### src/rtl/uart_tx_buffered.sv
// uart_tx_buffered: byte FIFO with a valid/ready write port feeding an LSB-first
// asynchronous serialiser that has its own baud timer.
module uart_tx_buffered #(
   parameter int CLKS_PER_BIT = 10417,
   parameter int FIFO_DEPTH   = 16,
   parameter int PARITY_EN    = 0,
   parameter int STOP_BITS    = 1,
   localparam int CW          = $clog2(FIFO_DEPTH) + 1
) (
   input  logic          CLK,
   input  logic          RST,
   input  logic [7:0]    wr_data,
   input  logic          wr_valid,
   output logic          wr_ready,
   output logic          ser_out,
   output logic          busy,
   output logic [CW-1:0] fifo_count
);

   localparam int PW = $clog2(FIFO_DEPTH);
   localparam int TW = $clog2(CLKS_PER_BIT);

   typedef enum logic [2:0] {
      IDLE,
      START,
      DATA,
      PARITY,
      STOP
   } state_t;

   logic [7:0]    r_mem [FIFO_DEPTH];
   logic [PW-1:0] r_wrPtr;
   logic [PW-1:0] r_rdPtr;
   logic [CW-1:0] r_count;
   logic          r_nonEmpty;

   state_t        r_state;
   logic [TW-1:0] r_timer;
   logic [2:0]    r_bitIdx;
   logic [7:0]    r_shift;
   logic          r_parity;
   logic          r_serOut;

   state_t        w_stateNext;
   logic [TW-1:0] w_timerNext;
   logic [2:0]    w_bitIdxNext;
   logic [7:0]    w_shiftNext;
   logic          w_parityNext;
   logic          w_serNext;
   logic          w_push;
   logic          w_pop;
   logic          w_tick;
   logic [7:0]    w_headByte;

   assign wr_ready   = (r_count != CW'(FIFO_DEPTH));
   assign w_push     = wr_valid && wr_ready;
   assign w_headByte = r_mem[r_rdPtr];
   assign w_tick     = (r_timer == TW'(CLKS_PER_BIT - 1));
   assign ser_out    = r_serOut;
   assign busy       = (r_state != IDLE) || (r_count != '0);
   assign fifo_count = r_count;

   // FIFO pointers and occupancy; r_nonEmpty delays the idle start decision by one
   // cycle so a byte written into an empty FIFO reaches the line exactly two edges later
   always_ff @(posedge CLK or negedge RST) begin
      if (!RST) begin
         r_wrPtr    <= '0;
         r_rdPtr    <= '0;
         r_count    <= '0;
         r_nonEmpty <= 1'b0;
      end else begin
         if (w_push) begin
            r_wrPtr <= r_wrPtr + 1'b1;
         end
         if (w_pop) begin
            r_rdPtr <= r_rdPtr + 1'b1;
         end
         case ({w_push, w_pop})
            2'b10:   r_count <= r_count + 1'b1;
            2'b01:   r_count <= r_count - 1'b1;
            default: r_count <= r_count;
         endcase
         r_nonEmpty <= (r_count != '0);
      end
   end

   // FIFO storage needs no reset: only slots covered by the pointers are ever read
   always_ff @(posedge CLK) begin
      if (w_push) begin
         r_mem[r_wrPtr] <= wr_data;
      end
   end

   // Transmit state, bit timer, bit counter, shift register and the registered line
   always_ff @(posedge CLK or negedge RST) begin
      if (!RST) begin
         r_state  <= IDLE;
         r_timer  <= '0;
         r_bitIdx <= '0;
         r_shift  <= '0;
         r_parity <= 1'b0;
         r_serOut <= 1'b1;
      end else begin
         r_state  <= w_stateNext;
         r_timer  <= w_timerNext;
         r_bitIdx <= w_bitIdxNext;
         r_shift  <= w_shiftNext;
         r_parity <= w_parityNext;
         r_serOut <= w_serNext;
      end
   end

   // Next-state logic; the next line level is chosen on each transition so that every
   // bit, start and stop included, is held for exactly CLKS_PER_BIT cycles
   always_comb begin
      w_stateNext  = r_state;
      w_timerNext  = r_timer;
      w_bitIdxNext = r_bitIdx;
      w_shiftNext  = r_shift;
      w_parityNext = r_parity;
      w_serNext    = r_serOut;
      w_pop        = 1'b0;
      case (r_state)
         IDLE: begin
            w_timerNext  = '0;
            w_bitIdxNext = '0;
            w_serNext    = 1'b1;
            if (r_nonEmpty && (r_count != '0)) begin
               w_pop        = 1'b1;
               w_shiftNext  = w_headByte;
               w_parityNext = ^w_headByte;
               w_serNext    = 1'b0;
               w_stateNext  = START;
            end
         end
         START: begin
            if (w_tick) begin
               w_timerNext  = '0;
               w_bitIdxNext = '0;
               w_serNext    = r_shift[0];
               w_stateNext  = DATA;
            end else begin
               w_timerNext = r_timer + 1'b1;
            end
         end
         DATA: begin
            if (w_tick) begin
               w_timerNext = '0;
               w_shiftNext = {1'b0, r_shift[7:1]};
               if (r_bitIdx == 3'd7) begin
                  w_bitIdxNext = '0;
                  if (PARITY_EN != 0) begin
                     w_serNext   = r_parity;
                     w_stateNext = PARITY;
                  end else begin
                     w_serNext   = 1'b1;
                     w_stateNext = STOP;
                  end
               end else begin
                  w_bitIdxNext = r_bitIdx + 1'b1;
                  w_serNext    = r_shift[1];
               end
            end else begin
               w_timerNext = r_timer + 1'b1;
            end
         end
         PARITY: begin
            if (w_tick) begin
               w_timerNext  = '0;
               w_bitIdxNext = '0;
               w_serNext    = 1'b1;
               w_stateNext  = STOP;
            end else begin
               w_timerNext = r_timer + 1'b1;
            end
         end
         STOP: begin
            if (w_tick) begin
               w_timerNext = '0;
               if (r_bitIdx == 3'(STOP_BITS - 1)) begin
                  w_bitIdxNext = '0;
                  if (r_count != '0) begin
                     w_pop        = 1'b1;
                     w_shiftNext  = w_headByte;
                     w_parityNext = ^w_headByte;
                     w_serNext    = 1'b0;
                     w_stateNext  = START;
                  end else begin
                     w_serNext   = 1'b1;
                     w_stateNext = IDLE;
                  end
               end else begin
                  w_bitIdxNext = r_bitIdx + 1'b1;
                  w_serNext    = 1'b1;
               end
            end else begin
               w_timerNext = r_timer + 1'b1;
            end
         end
         default: begin
            w_stateNext = IDLE;
            w_serNext   = 1'b1;
         end
      endcase
   end

endmodule

### config.mk
export PLATFORM = asap7
export DESIGN_NAME = uart_tx_buffered
export DESIGN_NICKNAME = d
export VERILOG_FILES = /design/src/rtl/uart_tx_buffered.sv
export SDC_FILE = /design/constraint.sdc
export NUM_CORES = 1
export LEC_CHECK = 0
export BUFFER_PORTS_ARGS = -buffer_cell BUFx2_ASAP7_75t_R
export CAP_MARGIN = 10
export CORE_MARGIN = 1
export CORE_UTILIZATION = 57
export CORNER = BC
export DETAILED_ROUTE_END_ITERATION = 8
export HOLD_SLACK_MARGIN = 10.0
export PLACE_DENSITY = 0.87
export SETUP_SLACK_MARGIN = 10.0
export SYNTH_ARGS = -nofsm -noshare
export SYNTH_HDL_FRONTEND = slang
export SYNTH_SLANG_ARGS = --single-unit
### constraint.sdc
# times in ps, capacitances in fF
create_clock -name CLK -period 620 [get_ports CLK]
set_input_delay 93 -clock CLK [delete_from_list [all_inputs] [get_ports CLK]]
set_output_delay 93 -clock CLK [all_outputs]
set_load 5 [all_outputs]
==> qor.txt, run 1 <==
===========================================================================================
Slew headroom                                                                         15.3%
Run status                                                                     finished clean
Post-cts resize count                                                                     0
Via density per instance                                                               7.58
Length of routed wiring on M2                                                   856 microns
DIE HEIGHT                                                                     16.7 microns
Largest stage delay on the critical path                                              69 ps
Setup repair after global routing missed its margin                                   false
Clock sink count                                                                        171
Most used cell along the critical path                                         INVx1_ASAP7_75t_R
Clock skew after layout                                                             4.68 ps
Row Count                                                                                53
Die width                                                                      16.7 microns
Post-Route Setup TNS                                                                   0 ps
Synth cell types                                                                         34
Number of buffers inserted by hold repair at cts                                          0
Buffers plus inverters on the worst setup path                                            3
TritonCTS buffer count                                                                   17
Area taken by flip-flops and latches                                             53.6 sq um
Number of design-rule violations left by the first detailed-router iteration            216
Worst Setup End Kind                                                              flip-flop
Mean cell area of the mapped netlist                                            0.130 sq um
Final worst slack                                                                    279 ps
Synthesized instance count                                                              943
Final Max Slew Viols                                                                      0
Final Hold Viols                                                                          0
Fraction of synthesized cell area taken by the top area cell type                     30.5%
Path depth of the worst reg2reg path                                                     11
Insertion delay of the later-clocked pin in the worst-skew pair                       65 ps
Clock edge transition at the registers on the reported setup and hold paths           14 ps
Initial Util                                                                          58.6%
Pwr dens                                                                       18900 nW/um^2
Post-layout minimum cycle time                                                       341 ps
Area Overhead vs Synth                                                                6.57%
Fraction of the yosys area taken by sequential cells                                  43.8%
Number of vias in the routed layout                                                    8145
Total leakage power                                                                 73.3 nW
Worst slew pin tran                                                                  271 ps
Placed wire-length estimate after detailed placement                           1440 microns
Detailed-router iteration count before antenna repair                                     6
DR WL/cell                                                                     2.05 microns
Critical path, cell by cell                                                    INVx1 > AND4x1 > AND5x2 > OAI21x1 > INVx1 > FAx1 > INVx1 > FAx1 > OR4x1 > OA21x2 > XNOR2x2
Setup slack at placement                                                             284 ps
Final setup violation count                                                               0
Remaining routing DRC violations                                                          0
Level count of the clock H-tree                                                           4
Global route overflow                                                                     0
Synth Cell Area                                                                   122 sq um
Worst path depth                                                                         11
Clock tree from TritonCTS                                                             built
CP top delay family                                                            simple AND/OR/NAND/NOR gates
Finished Layout Cells                                                                  1075
Overall Global Routing Usage                                                          9.75%
IO Pins                                                                                  19
Reg-to-reg startpoint                                                          r_state[2]$_DFFE_PN0P_
Antenna Diode Count                                                                       0
First-pass GRT wire length                                                     3570 microns
Number of placed instances, taps included                                              1044
Core area                                                                         209 sq um
Critical path arrival                                                                390 ps
DR WL M3                                                                       1080 microns
Master of the slowest instance on the critical path                            DFFASRHQNx1_ASAP7_75t_R
Vias in the first global route                                                         7199
Area used by multi-input combinational logic                                     59.7 sq um
Area of the die                                                                   277 sq um
Highest net fanout along the worst path                                                  12
Post-DRT Antenna Nets                                                                     0
F_max                                                                              2.93 GHz
Fraction of synthesized cell area in xor and xnor cells                               1.72%
PortBufs                                                                                 18
Crit path launch type                                                             flip-flop
Maximum number of buffers from clock root to sink                                         2
Hold Path Class                                                                flip-flop to flip-flop
Max_cap viols                                                                             0
Reg-to-Reg End                                                                 fifo_count[3]$_DFFE_PN0P_
Share of the cycle needed by the critical path after routing                          55.0%
Compound-cell area share of the yosys netlist                                         21.6%
Path type of the worst setup path                                              flip-flop to flip-flop
Clock root cell                                                                BUFx4_ASAP7_75t_R
Proportion of layout cells with a drive suffix above 1                                20.5%
Cells taking the most area after synthesis                                     DFFHQNx1_ASAP7_75t_R (31%), DFFASRHQNx1_ASAP7_75t_R (13%), AO21x1_ASAP7_75t_R (9.2%), NOR2x1_ASAP7_75t_R (8.2%), NAND2x1_ASAP7_75t_R (6.9%)
Worst-case vdd ir drop                                                            0.00687 V
R2R setup slack                                                                      279 ps
Worst EP required                                                                    669 ps
Number of buffers added for setup after CTS                                               0
#FFs+latches synth                                                                      171
YS warnings                                                                               1
Total of fill cells in the finished design                                              999
Detailed Route WL                                                              2210 microns
Largest family of logic cells by synthesized area                              simple AND/OR/NAND/NOR gates
Endpoint of the most critical setup path                                       fifo_count[3]$_DFFE_PN0P_
Critical path startpoint                                                       r_state[2]$_DFFE_PN0P_
Fraction of the mapped netlist area in adder cells                                   0.334%
Most area-hungry cell type in the Yosys netlist                                DFFHQNx1_ASAP7_75t_R
Area share of and/or/nand/nor cells after synthesis                                   25.2%
Routability Congestion                                                                0.575
M4 wire length                                                                  241 microns
Layout net count                                                                        970
Maximum number of pins on one net before global-route repair                            109
===========================================================================================
-- cell usage in the layout (no fill, tap or decap), types with 2 or more instances in the layout --
cell type                 count
NAND2x1_ASAP7_75t_R          97
DFFHQNx1_ASAP7_75t_R        128
FAx1_ASAP7_75t_R              2
OA21x2_ASAP7_75t_R           31
OA211x2_ASAP7_75t_R          72
AOI21x1_ASAP7_75t_R           4
AO32x1_ASAP7_75t_R            2
INVx1_ASAP7_75t_R            92
OAI21x1_ASAP7_75t_R          16
NAND3x1_ASAP7_75t_R           5
OR5x1_ASAP7_75t_R             5
AND3x1_ASAP7_75t_R           24
AND5x1_ASAP7_75t_R            3
AO21x1_ASAP7_75t_R          128
OR2x2_ASAP7_75t_R            10
XNOR2x2_ASAP7_75t_R          11
NOR2x1_ASAP7_75t_R          115
INVx6_ASAP7_75t_R             3
OR3x1_ASAP7_75t_R            37
OR4x1_ASAP7_75t_R             9
INVx3_ASAP7_75t_R             3
CKINVDCx5p33_ASAP7_75t_R      3
BUFx24_ASAP7_75t_R            2
BUFx10_ASAP7_75t_R           16
AOI211x1_ASAP7_75t_R          3
BUFx2_ASAP7_75t_R            18
AND4x1_ASAP7_75t_R           10
DFFASRHQNx1_ASAP7_75t_R      43
AND2x2_ASAP7_75t_R           19
TIEHIx1_ASAP7_75t_R          43
AND5x2_ASAP7_75t_R            2
-- power by group --
part           internal, mW  total [mW]  switching [mW]  leakage (nW)
sequential            0.775       0.976           0.200          24.2
clock                 0.220       0.399           0.178          5.27
combinational         0.584        1.09           0.507          43.8
total                  1.58        2.47           0.886          73.3
-- synthesized netlist by cell type, drive strengths merged --
| cell | instances |
|---|---|
| INV | 92 |
| NOR2 | 116 |
| DFFHQN | 128 |
| AND4 | 10 |
| AO22 | 1 |
| NAND2 | 97 |
| OA21 | 31 |
| AOI22 | 1 |
| TIEHI | 1 |
| OR4 | 9 |
| FA | 2 |
| DFFASRHQN | 43 |
| OA211 | 72 |
| OR5 | 5 |
| OA33 | 1 |
| AOI211 | 3 |
| NAND3 | 5 |
| AO21 | 128 |
| BUF | 67 |
| AND3 | 24 |
| XOR2 | 1 |
| AND2 | 19 |
| OR3 | 37 |
| XNOR2 | 12 |
| AND5 | 5 |
| AO32 | 2 |
| AO221 | 1 |
| OAI21 | 16 |
| OR2 | 10 |
| AOI21 | 4 |
-- state kept, by name, summed over array words and instances (netlist names) --
| name | cells |
|---|---|
| r_state | 3 |
| r_timer | 14 |
| r_mem | 128 |
| r_shift | 8 |
| r_bitIdx | 3 |
| r_wrPtr | 4 |
| r_nonEmpty | 1 |
| r_rdPtr | 4 |
| fifo_count | 5 |
| ser_out | 1 |
-- through the flow --
stage          total power [mW]  hold slack (ps)  utilization (%)  area [sq um]
3_3_place_gp               2.04             38.4             59.4           124
5_1_grt                    2.53             39.7             62.5           130
6_report                   2.47             38.4             62.5           130
2_1_floorplan              1.96             37.3                -           124
4_1_cts                    2.45             38.8             62.5           130
3_5_place_dp               2.06             38.7             59.4           124
-- cell families after synthesis --
family,count (synthesis)
AOI/OAI and AO/OA,260
xor gates and xnor gates,13
adders and majority gates,2
buffers and inverters,159
DFF,171
other,1
and+or+nand+nor,337
-- worst reg2reg max path, stage delays in order (launching register included) --
cell and delay (ps):
DFFASRHQNx1_ASAP7_75t_R 69, INVx1_ASAP7_75t_R 31, AND4x1_ASAP7_75t_R 31, AND5x2_ASAP7_75t_R 36
OAI21x1_ASAP7_75t_R 17, INVx1_ASAP7_75t_R 23, FAx1_ASAP7_75t_R 21, INVx1_ASAP7_75t_R 16
FAx1_ASAP7_75t_R 21, OR4x1_ASAP7_75t_R 28, OA21x2_ASAP7_75t_R 14, XNOR2x2_ASAP7_75t_R 20
-- cell type report --
cell class                      count  share of cell area [%]
Clock buffer                       20                    3.43
Sequential cell                   171                    41.1
Tie cell                           43                    1.44
Multi-Input combinational cell    612                    45.8
Clock inverter                     11                    1.52
Timing Repair Buffer               20                    1.19
Inverter                           92                    3.09
Tap cell                          106                    2.37
-- routing by layer --
layer	track usage (%)	part of all wire, %	vias to the layer above
M7	0	0	-
M6	0	0.045	0
M5	1.99	1.4	2
M4	2.40	11	32
M3	18.7	49	500
M2	24.6	39	4472
M1	-	-	3139
-- worst min-delay path by stage --
stage                   startpoint             endpoint  slack, ps  cells after the start
2_1_floorplan  ser_out$_DFFE_PN1P_  ser_out$_DFFE_PN1P_         37                      1
3_3_place_gp   ser_out$_DFFE_PN1P_  ser_out$_DFFE_PN1P_         38                      1
3_5_place_dp   ser_out$_DFFE_PN1P_  ser_out$_DFFE_PN1P_         39                      1
4_1_cts        ser_out$_DFFE_PN1P_  ser_out$_DFFE_PN1P_         39                      1
5_1_grt        ser_out$_DFFE_PN1P_  ser_out$_DFFE_PN1P_         40                      1
6_report       ser_out$_DFFE_PN1P_  ser_out$_DFFE_PN1P_         38                      1
(Power assumes the default switching activity.)
==> run 2, diff against run 1 <==
--- a/config.mk
+++ b/config.mk
@@ -12,7 +12,7 @@
 export CORNER = BC
 export DETAILED_ROUTE_END_ITERATION = 8
 export HOLD_SLACK_MARGIN = 10.0
-export PLACE_DENSITY = 0.87
+export PLACE_DENSITY = 0.9
 export SETUP_SLACK_MARGIN = 10.0
 export SYNTH_ARGS = -nofsm -noshare
 export SYNTH_HDL_FRONTEND = slang
==> constraint.sdc (replaced) <==
# times in ps, capacitances in fF
create_clock -name CLK -period 290 [get_ports CLK]
set_input_delay 43.5 -clock CLK [delete_from_list [all_inputs] [get_ports CLK]]
set_output_delay 43.5 -clock CLK [all_outputs]
set_load 5 [all_outputs]
==> run 2 against run 1 <==
Total power increased by 120%. Wire length increased by 4.8%. Sequential cell count unchanged. Core utilization increased by 2.0 points. Sequential power increased by 110%. Clock-buffer cell count increased by 2. Final cell count increased by 3.8%. First-iteration DRC count increased by 20%. Die area unchanged. Worst hold slack got worse by 27 ps. Register-to-register slack got worse by 270 ps. Critical endpoint unchanged.
==> qor.txt, run 2 (same netlist as run 1, synthesis figures left out) <==
===========================================================================================
Run status                                                                     finished clean
IO Pins                                                                                  19
Final setup violation count                                                               0
Pwr dens                                                                       40200 nW/um^2
Total of fill cells in the finished design                                              959
DR WL/cell                                                                     2.07 microns
Max FFs per register                                                                    128
Final worst slack                                                                   10.3 ps
Number of design-rule violations left by the first detailed-router iteration            259
Overall Global Routing Usage                                                          10.2%
Master of the slowest instance on the critical path                            DFFASRHQNx1_ASAP7_75t_R
Setup repair after global routing missed its margin                                    true
Detailed-router iteration count before antenna repair                                     4
Post-Route Setup TNS                                                                   0 ps
Buffers plus inverters on the worst setup path                                            2
Crit path launch type                                                             flip-flop
Level count of the clock H-tree                                                           4
Core area                                                                         209 sq um
Initial Util                                                                          58.6%
Clock tree from TritonCTS                                                             built
Layout net count                                                                       1010
Reg-to-reg startpoint                                                          r_timer[5]$_DFFE_PN0P_
Slew headroom                                                                         51.3%
Hold Path Class                                                                input pin to flip-flop
Row Count                                                                                53
Maximum number of pins on one net before global-route repair                             60
Global route overflow                                                                     0
Detailed Route WL                                                              2310 microns
Highest net fanout along the worst path                                                   4
Clock edge transition at the registers on the reported setup and hold paths           14 ps
Area Overhead vs Synth                                                                9.99%
Setup slack at placement                                                            8.32 ps
Critical path, cell by cell                                                    NOR2x1 > AND5x2 > AND5x2 > OAI21x1 > INVx2 > FAx1 > INVx1 > FAx1 > OR4x1 > OA21x2 > XNOR2x2
Number of vias in the routed layout                                                    8443
Worst EP required                                                                    342 ps
Post-DRT Antenna Nets                                                                     0
PortBufs                                                                                 18
Worst Setup End Kind                                                              flip-flop
F_max                                                                              3.57 GHz
Remaining routing DRC violations                                                          0
Largest stage delay on the critical path                                              46 ps
Routability Congestion                                                                0.581
Critical path arrival                                                                332 ps
TritonCTS buffer count                                                                   17
Area of the die                                                                   277 sq um
Final worst hold slack                                                              11.8 ps
Insertion delay of the later-clocked pin in the worst-skew pair                       65 ps
Antenna Diode Count                                                                       0
Min-Delay Startpoint                                                             wr_data[0]
Worst slew pin tran                                                                  156 ps
Share of the cycle needed by the critical path after routing                          96.5%
Critical path startpoint                                                       r_timer[5]$_DFFE_PN0P_
First-pass GRT wire length                                                     3690 microns
Maximum number of buffers from clock root to sink                                         2
Path type of the worst setup path                                              flip-flop to flip-flop
Total leakage power                                                                 77.6 nW
Die width                                                                      16.7 microns
Placed wire-length estimate after detailed placement                           1480 microns
Clock sink count                                                                        171
CP top delay family                                                            simple AND/OR/NAND/NOR gates
Biggest register                                                                      r_mem
DIE HEIGHT                                                                     16.7 microns
Max_cap viols                                                                             0
Proportion of layout cells with a drive suffix above 1                                24.1%
Final Hold Viols                                                                          0
Via density per instance                                                               7.57
Post-layout minimum cycle time                                                       280 ps
Clock root cell                                                                BUFx4_ASAP7_75t_R
Vias in the first global route                                                         7503
Clock skew after layout                                                             4.80 ps
Worst-case vdd ir drop                                                             0.0113 V
Leading cell types in the layout, fill and taps excluded                       AO21x1_ASAP7_75t_R (128), DFFHQNx1_ASAP7_75t_R (128), NOR2x1_ASAP7_75t_R (115)
Final Max Slew Viols                                                                      0
Largest regs                                                                   r_mem (128), r_timer (14), r_shift (8)
===========================================================================================
[run 2: timing repair]
action	4_1_cts	5_1_grt
setup buffers	2	1
setup endpoints to repair	1	1
pin swaps	2	0
hold buffers	1	1
hold endpoints to repair	32	2
resized for setup	1	0
[run 2: per-layer routing]
| layer | global-route usage [%] | routed length, microns | up-vias |
|---|---|---|---|
| M5 | 1.83 | 38 | 0 |
| M2 | 23.4 | 790 | 4602 |
| M6 | 0 | 0 | 0 |
| M4 | 2.80 | 289 | 54 |
| M7 | 0 | 0 | - |
| M1 | - | - | 3220 |
| M3 | 21.4 | 1200 | 567 |
[run 2: worst paths after layout]
path	slack [ps]	cells after the start	end
max	10	11	fifo_count[3]$_DFFE_PN0P_
min	12	2	r_mem[5][0]$_DFFE_PP_
max reg2reg	10	11	fifo_count[3]$_DFFE_PN0P_
min reg2reg	39	1	ser_out$_DFFE_PN1P_
max in group asynchronous	220	2	ser_out$_DFFE_PN1P_
min in group asynchronous	14	2	r_timer[6]$_DFFE_PN0P_
[run 2: worst reg2reg max path, stage by stage, from the launching register on]
cell                     delay (ps)
DFFASRHQNx1_ASAP7_75t_R          46
NOR2x1_ASAP7_75t_R               11
AND5x2_ASAP7_75t_R               35
AND5x2_ASAP7_75t_R               33
OAI21x1_ASAP7_75t_R              12
INVx2_ASAP7_75t_R                11
FAx1_ASAP7_75t_R                 18
INVx1_ASAP7_75t_R                17
FAx1_ASAP7_75t_R                 21
OR4x1_ASAP7_75t_R                29
OA21x2_ASAP7_75t_R               14
XNOR2x2_ASAP7_75t_R              20
[run 2: report_power, final]
| group | total, mW | internal [mW] | leakage (nW) | switching [mW] |
|---|---|---|---|---|
| clock | 0.901 | 0.519 | 5.68 | 0.382 |
| combinational | 2.47 | 1.29 | 47.7 | 1.18 |
| sequential | 2.03 | 1.66 | 24.2 | 0.372 |
| total | 5.40 | 3.47 | 77.6 | 1.93 |
[run 2: stage by stage]
stage	total power [mW]	cells	area (sq um)	utilization, %
after CTS	5.38	1114	134	64.4
final	5.40	1116	135	64.5
after global routing	5.55	1116	135	64.5
after global placement	4.44	1079	127	60.9
after floorplan	4.20	985	124	-
after detailed placement	4.47	1079	127	60.9
[run 2: final cells by class]
class / count / area (sq um) / share of cell area [%]
Clock buffer: 22 / 4.99 / 3.71
Inverter: 92 / 4.04 / 3.00
Timing Repair Buffer: 60 / 5.13 / 3.81
Multi-Input combinational cell: 612 / 59.9 / 44.5
Tie cell: 43 / 1.88 / 1.40
Sequential cell: 171 / 53.6 / 39.9
Clock inverter: 10 / 1.87 / 1.39
Tap cell: 106 / 3.09 / 2.30
